File: config.mk
export PLATFORM = asap7
export DESIGN_NAME = inbus_rx_fifo_port_flat
export DESIGN_NICKNAME = d
export VERILOG_FILES = /design/src/rtl/inbus_rx_fifo_port_if.sv /design/src/rtl/inbus_rx_fifo_port.sv /design/src/flat_wrapper.sv
export SDC_FILE = /design/constraint.sdc
export NUM_CORES = 1
export LEC_CHECK = 0
export ABC_AREA = 1
export BUFFER_PORTS_ARGS = -buffer_cell BUFx3_ASAP7_75t_R
export CORE_ASPECT_RATIO = 1.4
export CORE_UTILIZATION = 65
export CORNER = WC
export CTS_CLUSTER_DIAMETER = 8
export CTS_CLUSTER_SIZE = 10
export DETAILED_ROUTE_END_ITERATION = 6
export PLACE_DENSITY = 0.93
export SKIP_LAST_GASP = 1
export SYNTH_ARGS = -nofsm -noshare
export SYNTH_HDL_FRONTEND = slang
export SYNTH_SLANG_ARGS = --single-unit
export TNS_END_PERCENT = 100
File: constraint.sdc
# times in ps, capacitances in fF
create_clock -name clk -period 1340 [get_ports clk]
set_input_delay 201 -clock clk [delete_from_list [all_inputs] [get_ports clk]]
set_output_delay 201 -clock clk [all_outputs]
set_load 1 [all_outputs]
File: src/rtl/inbus_rx_fifo_port_if.sv
// Input-bus read port and local producer push port
// for the inbus RX FIFO responder.
interface inbus_rx_fifo_port_if;
  logic [7:0] inbus_addr;
  logic       inbus_re;
  logic [7:0] inbus_data;
  logic [7:0] wr_data;
  logic       wr_en;
  logic       wr_full;

  modport master (
    output inbus_addr,
    output inbus_re,
    output wr_data,
    output wr_en,
    input  inbus_data,
    input  wr_full
  );

  modport slave (
    input  inbus_addr,
    input  inbus_re,
    input  wr_data,
    input  wr_en,
    output inbus_data,
    output wr_full
  );
endinterface

File: src/rtl/inbus_rx_fifo_port.sv
// Byte FIFO responder on the 8-bit input bus:
// RXDATA pop, STATUS snapshot, FLAGS read-to-clear.
module inbus_rx_fifo_port #(
  parameter logic [7:0] BASE_ADDR  = 8'h10,
  parameter int         DEPTH_LOG2 = 3
) (
  input logic                 clk,
  input logic                 reset,
  inbus_rx_fifo_port_if.slave bus
);

  localparam int         DEPTH_N = 1 << DEPTH_LOG2;
  localparam logic [3:0] DEPTH   = 4'(DEPTH_N);
  localparam logic [7:0] ST_ADDR = BASE_ADDR + 8'd1;
  localparam logic [7:0] FL_ADDR = BASE_ADDR + 8'd2;

  typedef enum logic {
    PH_ADDR = 1'b0,
    PH_DATA = 1'b1
  } phase_e;

  phase_e phase_q, phase_d;

  logic [DEPTH_LOG2-1:0] rd_ptr_q, rd_ptr_d;
  logic [DEPTH_LOG2-1:0] wr_ptr_q, wr_ptr_d;
  logic [3:0]            count_q, count_d;
  logic                  ovf_q, ovf_d;
  logic                  udf_q, udf_d;
  logic [7:0]            rdata_q, rdata_d;
  logic [7:0]            mem_q [DEPTH_N];

  logic rd_act, hit_rx, hit_st, hit_fl;
  logic empty, full;
  logic pop, push, udf_set, ovf_set;

  always_ff @(posedge clk) begin
    if (reset) phase_q <= PH_ADDR;
    else       phase_q <= phase_d;
  end

  always_comb begin
    phase_d = PH_ADDR;
    if (bus.inbus_re && phase_q == PH_ADDR)
      phase_d = PH_DATA;
  end

  assign bus.inbus_data =
    (phase_q == PH_DATA) ? rdata_q : 8'h00;
  assign bus.wr_full = full;

  assign rd_act = bus.inbus_re && (phase_q == PH_ADDR);
  assign hit_rx = rd_act && (bus.inbus_addr == BASE_ADDR);
  assign hit_st = rd_act && (bus.inbus_addr == ST_ADDR);
  assign hit_fl = rd_act && (bus.inbus_addr == FL_ADDR);

  assign empty   = (count_q == 4'd0);
  assign full    = (count_q == DEPTH);
  assign pop     = hit_rx && !empty;
  assign udf_set = hit_rx && empty;
  // A pop on the same edge frees a slot for a push into a full FIFO
  assign push    = bus.wr_en && (!full || pop);
  assign ovf_set = bus.wr_en && full && !pop;

  always_comb begin
    rdata_d = 8'h00;
    unique case (1'b1)
      hit_rx:  rdata_d = empty ? 8'h00 : mem_q[rd_ptr_q];
      hit_st:  rdata_d = {ovf_q, udf_q, full, empty, count_q};
      hit_fl:  rdata_d = {6'b0, udf_q, ovf_q};
      default: rdata_d = 8'h00;
    endcase
  end

  always_comb begin
    rd_ptr_d = rd_ptr_q + DEPTH_LOG2'(pop);
    wr_ptr_d = wr_ptr_q + DEPTH_LOG2'(push);
    count_d  = count_q + 4'(push) - 4'(pop);
    ovf_d    = ovf_set | (ovf_q & ~hit_fl);
    udf_d    = udf_set | (udf_q & ~hit_fl);
  end

  always_ff @(posedge clk) begin
    if (reset) begin
      rd_ptr_q <= '0;
      wr_ptr_q <= '0;
      count_q  <= 4'd0;
      ovf_q    <= 1'b0;
      udf_q    <= 1'b0;
      rdata_q  <= 8'h00;
    end else begin
      rd_ptr_q <= rd_ptr_d;
      wr_ptr_q <= wr_ptr_d;
      count_q  <= count_d;
      ovf_q    <= ovf_d;
      udf_q    <= udf_d;
      rdata_q  <= rdata_d;
    end
  end

  always_ff @(posedge clk) begin
    if (!reset && push)
      mem_q[wr_ptr_q] <= bus.wr_data;
  end

endmodule

File: src/flat_wrapper.sv
// flat-port wrapper written by rule: the top's interface ports become plain ports
module inbus_rx_fifo_port_flat 
#(
  parameter logic [7:0] BASE_ADDR  = 8'h10,
  parameter int         DEPTH_LOG2 = 3
)
  (clk, reset, bus_inbus_addr, bus_inbus_re, bus_wr_data, bus_wr_en, bus_inbus_data, bus_wr_full);
  inbus_rx_fifo_port_if bus_i ();
  input logic clk;
  input logic reset;
  input wire logic [$bits(bus_i.inbus_addr)-1:0] bus_inbus_addr;
  input wire logic [$bits(bus_i.inbus_re)-1:0] bus_inbus_re;
  input wire logic [$bits(bus_i.wr_data)-1:0] bus_wr_data;
  input wire logic [$bits(bus_i.wr_en)-1:0] bus_wr_en;
  output wire logic [$bits(bus_i.inbus_data)-1:0] bus_inbus_data;
  output wire logic [$bits(bus_i.wr_full)-1:0] bus_wr_full;
  assign bus_i.inbus_addr = bus_inbus_addr;
  assign bus_i.inbus_re = bus_inbus_re;
  assign bus_i.wr_data = bus_wr_data;
  assign bus_i.wr_en = bus_wr_en;
  assign bus_inbus_data = bus_i.inbus_data;
  assign bus_wr_full = bus_i.wr_full;
  inbus_rx_fifo_port #(.BASE_ADDR(BASE_ADDR), .DEPTH_LOG2(DEPTH_LOG2)) u_core (.clk(clk), .reset(reset), .bus(bus_i));
endmodule
==> results.py, run 1 <==
metrics = {
    "power_and_ir_drop": {
        "switchingPower_mw": 0.0366,
        "cellLeakagePower_nw": 803,
        "powerDensity_nw_per_um2": 2020,
        "pwr-share-clk": 0.268,
        "sw_frac_of_total": 0.270,
        "ir_drop_uv": 821,
        "sequentialPowerShare": 0.566,
        "p_int_mw": 0.0981,
        "combPwrFrac": 0.167,
    },
    "clock_network": {
        "clock_latency_ps": 95,
        "cts_setup_buffers": 0,
        "max-clock-path-buffers": 2,
        "cts_hold_buf": 0,
        "root_buffer": "BUFx4",
        "cts_resized": 0,
        "cts_sinks": 85,
        "cts_buffers": 9,
        "tritoncts": "done",
        "htree_levels": 3,
        "cts.clk_slew.worst_paths_ps": 38,
    },
    "placed_design": {
        "gp_congestion": 0.550,
        "port-buffer-count": 28,
        "dp_cells": 573,
        "dp.final_hpwl_um": 829,
        "pre_cts_slack_ps": 715,
        "placed_area_um2": 65.4,
    },
    "synthesis": {
        "synth_nets": 506,
        "netlist_instances": 485,
        "ys_seq_elements": 85,
        "synth_cell_type_count": 27,
        "syn_area_per_cell_um2": 0.130,
        "synth_warnings": 1,
        "ys_seq_area_frac": 0.392,
        "synth.cell_area_um2": 63.2,
    },
    "min_path": {
        "min_from": "u_core.mem_q[7][3]",
        "hold_path_end": "u_core.mem_q[7][3]",
        "min_path_cells": 1,
        "hold_class": "flop to flop",
    },
    "run": {
        "max_cap_viol_count": 0,
    },
    "sta": {
        "slew_headroom": 0.197,
        "clock_skew_ps": 6.47,
        "slew_viol_final": 0,
        "hold_viol": 0,
        "fmax_ghz": 1.74,
        "min_period_ps": 575,
        "fin_setup_tns_ps": 0,
        "tightest_slew_ps": 257,
        "rsz0062_at_grt": "false",
        "fin_ws_ps": 765,
        "timing.final.crit_share": 0.429,
        "setup_viol": 0,
    },
    "die": {
        "core_um2": 93.7,
        "dieHeight_um": 13.7,
        "die_area_um2": 141,
        "row_count": 42,
        "io_pins": 29,
        "start_util": 0.675,
        "die_w_um": 10.3,
    },
    "drt": {
        "wl_m2_um": 359,
        "route.m4.wl_um": 97,
        "vias": 4130,
        "drcViolationCount": 0,
        "wl_um": 1120,
        "first_pass_iters": 4,
        "post_drt_wl_per_cell_um": 1.91,
        "viasPerCell": 7.02,
        "wl_m3_um": 630,
        "final_antenna_net_count": 0,
        "drtIter0Drc": 83,
    },
    "global_routing": {
        "grt_pass1_vias": 3917,
        "globalRouteTotalUtil": 0.105,
        "grt_max_degree": 33,
        "grt_first_pass_wirelength_um": 1850,
        "gr-total-overflow": 0,
    },
    "setup_path": {
        "critPathRequiredTime_ps": 1410,
        "worst-path-max-fanout": 32,
        "end_kind": "flop",
        "crit_type": "flop to flop",
        "critPathLaunchType": "flop",
        "startpoint": "u_core.phase_q",
        "r2r_setup_slack_ps": 765,
        "r2r_cells": 8,
        "reg2reg_to": "u_core.mem_q[4][4]",
        "r2r_start": "u_core.phase_q",
        "arrival_ps": 645,
    },
    "finish": {
        "nets": 521,
        "drive_above_1_share": 0.185,
        "final_cells": 588,
        "fill_cells": 452,
        "design_area_um2": 67.1,
        "syn_to_final_growth_pct": 6.11,
        "layout_common_cells": "OAI21x1 (102), DFFHQNx1 (84), INVx1 (58), AO21x1 (58), NAND2x1 (42)",
        "final_common_cell": "OAI21x1",
        "antennaDiodeCount": 0,
    },
    "run_status": {
        "status": "completed",
    },
}
-- per-stage QoR --
step | utilization | hold WS (ps) | total power [mW]
after floorplan | - | 72.8 | 0.0982
after global placement | 0.698 | 74.7 | 0.101
after detailed placement | 0.698 | 75.4 | 0.102
after CTS | 0.716 | 75.4 | 0.135
after global routing | 0.716 | 76.4 | 0.139
final | 0.716 | 74.8 | 0.135
-- cell type report --
type | instances | area, um2 | share of cell area
tap | 84 | 2.45 | 0.0365
clock buffer | 13 | 1.52 | 0.0226
sequential | 85 | 24.8 | 0.370
clock inverter | 2 | 0.175 | 0.00261
timing repair buffer | 31 | 2.67 | 0.0398
multi-input combinational | 312 | 32.7 | 0.488
inverter | 61 | 2.73 | 0.0407
-- worst max path at each step --
| stage | endpoint | depth (start not counted) |
|---|---|---|
| floorplan | u_core.mem_q[3][0] | 11 |
| global placement | u_core.mem_q[4][3] | 10 |
| detailed placement | u_core.mem_q[4][4] | 10 |
| CTS | u_core.mem_q[4][4] | 8 |
| global route | u_core.mem_q[4][7] | 8 |
| finish | u_core.mem_q[4][4] | 8 |
-- power groups by stage --
stage / clock network (mW) / registers [mW] / logic (mW)
final: 0.0363 / 0.0766 / 0.0226
after global routing: 0.0378 / 0.0771 / 0.0239
after floorplan: 0 / 0.0783 / 0.0199
after CTS: 0.0359 / 0.0767 / 0.0227
after detailed placement: 0 / 0.0791 / 0.0226
after global placement: 0 / 0.0789 / 0.0220
-- synth_stat cells --
master | number | area share
AO221x1 | 8 | 0.018
AND2x2 | 16 | 0.022
AND2x4 | 1 | 0.0023
XOR2x2 | 3 | 0.0076
NAND3x2 | 1 | 0.0046
NOR2x2 | 5 | 0.012
AO21x1 | 58 | 0.080
BUFx2 | 21 | 0.024
DFFHQNx1 | 85 | 0.39
AO32x1 | 1 | 0.0018
AND3x1 | 6 | 0.0083
NAND2x1 | 42 | 0.058
BUFx12f | 5 | 0.021
OA21x2 | 10 | 0.016
FAx1 | 1 | 0.0032
OR4x1 | 5 | 0.0081
INVx3 | 1 | 0.0012
AOI21x1 | 9 | 0.017
NOR3x1 | 1 | 0.0025
AOI22x1 | 2 | 0.0046
INVx2 | 2 | 0.0018
OR3x1 | 8 | 0.011
OAI21x1 | 102 | 0.19
BUFx4f | 1 | 0.0018
NOR2x1 | 26 | 0.036
NAND2x2 | 7 | 0.016
INVx1 | 58 | 0.040
-- metal layers --
metal	track usage	part of all wire	vias to the layer above
M6	0	0	0
M3	0.241	0.56	212
M1	-	-	1632
M4	0.0250	0.086	39
M2	0.203	0.32	2247
M7	0	0	-
M5	0.0359	0.032	0
-- logic make-up after synthesis --
logic type | count (synthesis) | synth area share
AOI/OAI and AO/OA | 190 | 0.326
xor gates and xnor gates | 3 | 0.00761
adders and majority gates | 1 | 0.00323
buffers and inverters | 88 | 0.0900
DFF | 85 | 0.392
and+or+nand+nor | 118 | 0.181
-- critical path: stages (launching register included) --
cell and delay [ps]:
DFFHQNx1 144, NAND2x2 54, NOR2x2 36, AND3x1 37, OAI21x1 42, OR3x1 35, BUFx2 127, OAI21x1 46
OAI21x1 19
-- state kept, by name (all words and copies together) (netlist names) --
signal           count
u_core.ovf_q         1
u_core.phase_q       1
u_core.mem_q        64
u_core.udf_q         1
u_core.rd_ptr_q      3
u_core.count_q       4
u_core.wr_ptr_q      3
u_core.rdata_q       8
Note: power is estimated with default switching activity, not from simulation.
==> inputs of run 2 (changes only) <==
--- a/config.mk
+++ b/config.mk
@@ -5,15 +5,15 @@
 export SDC_FILE = /design/constraint.sdc
 export NUM_CORES = 1
 export LEC_CHECK = 0
-export ABC_AREA = 1
+export ABC_AREA = 0
 export BUFFER_PORTS_ARGS = -buffer_cell BUFx3_ASAP7_75t_R
 export CORE_ASPECT_RATIO = 1.4
-export CORE_UTILIZATION = 65
+export CORE_UTILIZATION = 61
 export CORNER = WC
 export CTS_CLUSTER_DIAMETER = 8
 export CTS_CLUSTER_SIZE = 10
 export DETAILED_ROUTE_END_ITERATION = 6
-export PLACE_DENSITY = 0.93
+export PLACE_DENSITY = 0.89
 export SKIP_LAST_GASP = 1
 export SYNTH_ARGS = -nofsm -noshare
 export SYNTH_HDL_FRONTEND = slang
==> constraint.sdc (replaced) <==
# times in ps, capacitances in fF
create_clock -name clk -period 580 [get_ports clk]
set_input_delay 87 -clock clk [delete_from_list [all_inputs] [get_ports clk]]
set_output_delay 87 -clock clk [all_outputs]
set_load 1 [all_outputs]
==> run 2 against run 1 <==
  * First-iteration DRC count decreased by 3.6%
  * Register-to-register slack got worse by 680 ps
  * Largest power group unchanged
  * Final area decreased by 1.6%
  * Clock skew increased by 0.66 ps
  * Clock-buffer cell count unchanged
  * Largest cell class unchanged
  * Clock power increased by 150%
  * Synthesized cell count increased by 5.8%
  * Sequential power increased by 130%
==> results.py, run 2 <==
metrics = {
    "clock_network": {
        "cts_buffers": 9,
        "cts_hold_buf": 0,
        "cts_sinks": 85,
        "cts_setup_buffers": 0,
        "max-clock-path-buffers": 2,
        "cts.clk_slew.worst_paths_ps": 40,
        "htree_levels": 3,
        "tritoncts": "done",
        "root_buffer": "BUFx4",
        "cts_resized": 0,
        "clock_latency_ps": 95,
    },
    "drt": {
        "viasPerCell": 6.94,
        "vias": 4291,
        "wl_um": 1140,
        "drcViolationCount": 0,
        "final_antenna_net_count": 0,
        "post_drt_wl_per_cell_um": 1.84,
        "first_pass_iters": 4,
        "drtIter0Drc": 80,
    },
    "setup_path": {
        "crit_type": "flop to flop",
        "r2r_cells": 6,
        "crit_path_frequent_cell": "OAI21x1",
        "path_buf_inv": 1,
        "cp.depth": 6,
        "arrival_ps": 572,
        "critPathTopFamily": "simple AND/OR/NAND/NOR gates",
        "r2r_setup_slack_ps": 82,
        "crit_chain": "NAND3x1 > OAI21x1 > OAI21x1 > BUFx3 > NAND2x1 > AO21x2",
        "critPathLaunchType": "flop",
        "critPathRequiredTime_ps": 654,
        "max_stage_delay_ps": 117,
        "end_kind": "flop",
        "worst-path-max-fanout": 58,
        "slowest_stage": "DFFHQNx1",
    },
    "finish": {
        "layout_common_cells": "DFFHQNx1 (84), INVx1 (81), AND3x1 (57)",
        "multi_input_area_um2": 30.0,
        "design_area_um2": 66.0,
        "antennaDiodeCount": 0,
        "regMostFlops": "u_core.mem_q",
        "nets": 548,
        "fill_cells": 521,
        "drive_above_1_share": 0.254,
        "syn_to_final_growth_pct": 7.74,
        "reg_top3": "u_core.mem_q x64, u_core.rdata_q x8, u_core.count_q x4",
        "final_common_cell": "DFFHQNx1",
        "largest_reg_flops": 64,
        "seq_area_um2": 24.8,
    },
    "synthesis": {
        "netlist_instances": 513,
        "synth_cell_type_count": 26,
        "yosysTopAreaCell": "DFFHQNx1",
        "ys_seq_elements": 85,
        "yosys-top-cells-count": "DFFHQNx1 (85), INVx1 (81), AND3x1 (57)",
        "synth.most_common_cell": "DFFHQNx1",
        "yosys.area.top_type_share": 0.405,
        "ys_async_sr_fraction": 0,
        "synth_warnings": 1,
        "ys_top_cells_by_area": "DFFHQNx1 (40%), AND3x1 (8.1%), OA211x2 (6.5%)",
        "synth_nets": 534,
        "ys_seq_area_frac": 0.405,
        "synth_ff_type": "DFFHQNx1",
        "synth.cell_area_um2": 61.3,
        "syn_area_per_cell_um2": 0.119,
    },
    "global_routing": {
        "grt_pass1_vias": 3985,
        "grt_max_degree": 59,
        "gr-total-overflow": 0,
        "globalRouteTotalUtil": 0.0974,
        "grt_first_pass_wirelength_um": 1810,
    },
    "sta": {
        "fmax_ghz": 2.01,
        "timing.final.crit_share": 0.859,
        "setup_viol": 0,
        "min_period_ps": 498,
        "hold_viol": 0,
        "rsz0062_at_grt": "false",
        "clock_skew_ps": 7.14,
        "tightest_slew_ps": 224,
        "slew_viol_final": 0,
        "fin_setup_tns_ps": 0,
        "slew_headroom": 0.299,
    },
    "power_and_ir_drop": {
        "cellLeakagePower_nw": 830,
        "powerDensity_nw_per_um2": 5010,
        "ir_drop_uv": 2870,
    },
    "die": {
        "die_w_um": 10.5,
        "core_um2": 97.8,
        "dieHeight_um": 13.9,
        "io_pins": 29,
        "die_area_um2": 145,
        "row_count": 43,
        "start_util": 0.626,
    },
    "run": {
        "max_cap_viol_count": 0,
    },
    "placed_design": {
        "gp_congestion": 0.600,
        "port-buffer-count": 28,
        "placed_area_um2": 63.9,
        "dp.final_hpwl_um": 836,
    },
    "run_status": {
        "status": "completed",
    },
    "min_path": {
        "hold_class": "input port to flop",
        "min_path_cells": 2,
    },
}
-- run 2: worst reg2reg max path: stages (launching register included) --
cell      delay, ps
DFFHQNx1        117
NAND3x1          36
OAI21x1          33
OAI21x1          32
BUFx3            87
NAND2x1         119
AO21x2           54
-- run 2: report_power, final --
part / internal (mW) / total (mW) / leakage, nW / switching [mW]
Sequential: 0.169 / 0.180 / 231 / 0.0110
Clock: 0.0429 / 0.0901 / 33.2 / 0.0472
Combinational: 0.0336 / 0.0609 / 566 / 0.0267
-- run 2: kinds of logic (layout without fill, tap and decap cells) --
kind of cell / count (synthesis) / in the layout / synth area share
DFF: 85 / 85 / 0.405
AOI/OAI and AO/OA: 117 / 117 / 0.194
xor gates and xnor gates: 4 / 4 / 0.0105
adders and majority gates: 1 / 1 / 0.00333
buffers and inverters: 113 / 132 / 0.106
and+or+nand+nor: 193 / 193 / 0.281
-- run 2: cell type report --
class	count	area share
repair buffers	35	0.0462
clock buffers	13	0.0245
multi-input cells	315	0.454
flip-flops and latches	85	0.376
clock inverters	3	0.00751
well taps	86	0.0380
inverters	81	0.0537
-- run 2: routing by layer --
metal,track usage,vias up,wire length (um)
M6,0,0,0
M3,0.209,248,592
M5,0.0328,0,30
M2,0.206,2267,401
M7,0,-,0
M4,0.0247,31,115
M1,-,1745,-
-- run 2: final timing paths --
path                                    startpoint            endpoint
worst max-delay path             u_core.count_q[0]  u_core.mem_q[6][0]
worst min-delay path                         reset        u_core.udf_q
worst max register to register   u_core.count_q[0]  u_core.mem_q[6][0]
worst min register to register  u_core.mem_q[6][1]  u_core.mem_q[6][1]
-- run 2: per-stage QoR --
stage / instances / setup slack [ps] / utilization / hold WS [ps] / total power [mW]
floorplan: 513 / 37.2 / - / 81.9 / 0.237
global placement: 602 / 70.0 / 0.653 / 96.7 / 0.245
detailed placement: 602 / 65.5 / 0.653 / 96.9 / 0.246
CTS: 618 / 86.4 / 0.675 / 11.1 / 0.331
global route: 618 / 64.8 / 0.675 / 7.93 / 0.339
finish: 618 / 82.0 / 0.675 / 13.1 / 0.331
==> inputs of run 3 (changes only) <==
--- a/config.mk
+++ b/config.mk
@@ -14,6 +14,7 @@
 export CTS_CLUSTER_SIZE = 10
 export DETAILED_ROUTE_END_ITERATION = 6
 export PLACE_DENSITY = 0.89
+export REMOVE_ABC_BUFFERS = 1
 export SKIP_LAST_GASP = 1
 export SYNTH_ARGS = -nofsm -noshare
 export SYNTH_HDL_FRONTEND = slang
==> run 3 against run 2 <==
  * Routed wire length down 0.26%
  * Via count up 1.9%
  * Register-to-register slack worse by 15 ps
  * Global-route usage down 0.063 points
  * Die area unchanged
  * Flip-flop and latch count unchanged
  * Combinational power down 0.7%
  * Clock skew up 0.69 ps
  * Final area down 0.80%
  * Core utilization down 0.54 points
  * Sequential power about the same
  * Critical endpoint is now u_core.count_q[2]
  * Highest routed layer unchanged
  * Maximum frequency down 2.8%
==> results.py, run 3 (same netlist as run 2, synthesis figures left out) <==
metrics = {
    "placed_design": {
        "gp_congestion": 0.607,
        "dp.final_hpwl_um": 836,
        "port-buffer-count": 28,
        "dp_cells": 603,
    },
    "setup_path": {
        "max_stage_delay_ps": 110,
        "critPathTopFamily": "simple AND/OR/NAND/NOR gates",
        "end_kind": "flop",
        "worst-path-max-fanout": 5,
        "arrival_ps": 587,
        "crit_type": "flop to flop",
        "critPathLaunchType": "flop",
        "slowest_stage": "DFFHQNx1",
        "path_buf_inv": 0,
        "critPathRequiredTime_ps": 654,
        "crit_chain": "AND2x2 > AND5x1 > AND4x1 > OAI21x1 > FAx1 > XNOR2x2 > XNOR2x2 > AND2x2",
    },
    "sta": {
        "slew_headroom": 0.305,
        "hold_viol": 0,
        "rsz0062_at_grt": "false",
        "whs_ps": 13.9,
        "fmax_ghz": 1.95,
        "setup_viol": 0,
        "timing.final.crit_share": 0.884,
        "slew_viol_final": 0,
        "min_period_ps": 513,
        "tightest_slew_ps": 223,
        "clock_skew_ps": 7.83,
        "fin_setup_tns_ps": 0,
    },
    "drt": {
        "drcViolationCount": 0,
        "viasPerCell": 7.06,
        "wl_um": 1140,
        "vias": 4371,
        "post_drt_wl_per_cell_um": 1.84,
        "drtIter0Drc": 127,
        "first_pass_iters": 4,
        "final_antenna_net_count": 0,
    },
    "clock_network": {
        "cts_resized": 0,
        "cts_buffers": 9,
        "htree_levels": 3,
        "cts.clk_slew.worst_paths_ps": 39,
        "max-clock-path-buffers": 2,
        "cts_setup_buffers": 0,
        "tritoncts": "done",
        "root_buffer": "BUFx4",
        "cts_sinks": 85,
        "clock_latency_ps": 94,
        "cts_hold_buf": 0,
    },
    "die": {
        "core_um2": 97.8,
        "row_count": 43,
        "dieHeight_um": 13.9,
        "io_pins": 29,
        "die_area_um2": 145,
        "die_w_um": 10.5,
        "start_util": 0.626,
    },
    "power_and_ir_drop": {
        "ir_drop_uv": 2450,
        "powerDensity_nw_per_um2": 4820,
        "cellLeakagePower_nw": 823,
        "total_power_mw": 0.316,
    },
    "finish": {
        "layout_common_cells": "DFFHQNx1 (84), INVx1 (81), AND3x1 (57)",
        "final_common_cell": "DFFHQNx1",
        "drive_above_1_share": 0.255,
        "final_cells": 619,
        "nets": 549,
        "antennaDiodeCount": 0,
        "reg_top3": "u_core.mem_q x64, u_core.rdata_q x8, u_core.count_q x4",
        "largest_reg_flops": 64,
        "regMostFlops": "u_core.mem_q",
        "syn_to_final_growth_pct": 6.88,
    },
    "global_routing": {
        "grtUsagem2": 0.212,
        "gr-total-overflow": 0,
        "grtUsagem4": 0.0189,
        "grt_busiest_layer": "M2",
        "grt_pass1_vias": 3886,
        "grt_max_degree": 59,
        "grt_first_pass_wirelength_um": 1810,
        "m3_usage": 0.195,
        "globalRouteTotalUtil": 0.0968,
    },
    "run_status": {
        "status": "completed",
    },
    "run": {
        "max_cap_viol_count": 0,
    },
    "min_path": {
        "hold_class": "input port to flop",
    },
}
## run 3: final cells by class
cell class,count,area [um2]
fill,524,32.3
multi-input combinational,315,30.0
sequential,85,24.8
inverter,81,3.54
timing repair buffer,36,3.13
tap,86,2.51
clock buffer,11,1.06
clock inverter,5,0.437
## run 3: path summary, 6_finish.rpt
kind	start	to	slack [ps]	cells past startpoint
max reg2reg	u_core.phase_q	u_core.count_q[2]	67	8
min reg2reg	u_core.mem_q[3][6]	u_core.mem_q[3][6]	98	2
max	u_core.phase_q	u_core.count_q[2]	67	8
min	reset	u_core.udf_q	14	2
## run 3: power breakdown
part           switching (mW)  total (mW)  internal, mW  leakage [nW]
sequential             0.0110       0.180         0.169           231
combinational          0.0263      0.0605        0.0336           568
clock                  0.0472      0.0754        0.0282          23.8
total                  0.0846       0.316         0.230           823
## run 3: metrics by stage
stage | setup WS, ps | area, um2 | util
global route | 56.9 | 65.5 | 0.669
CTS | 68.0 | 65.5 | 0.669
detailed placement | 62.8 | 64.0 | 0.654
floorplan | -223 | 58.3 | -
finish | 67.5 | 65.5 | 0.669
global placement | 68.2 | 64.0 | 0.654
## run 3: routing by layer
| layer | wire (um) | up-vias |
|---|---|---|
| M3 | 556 | 319 |
| M2 | 392 | 2262 |
| M5 | 56 | 0 |
| M7 | 0 | - |
| M6 | 0 | 0 |
| M4 | 129 | 43 |
| M1 | - | 1747 |
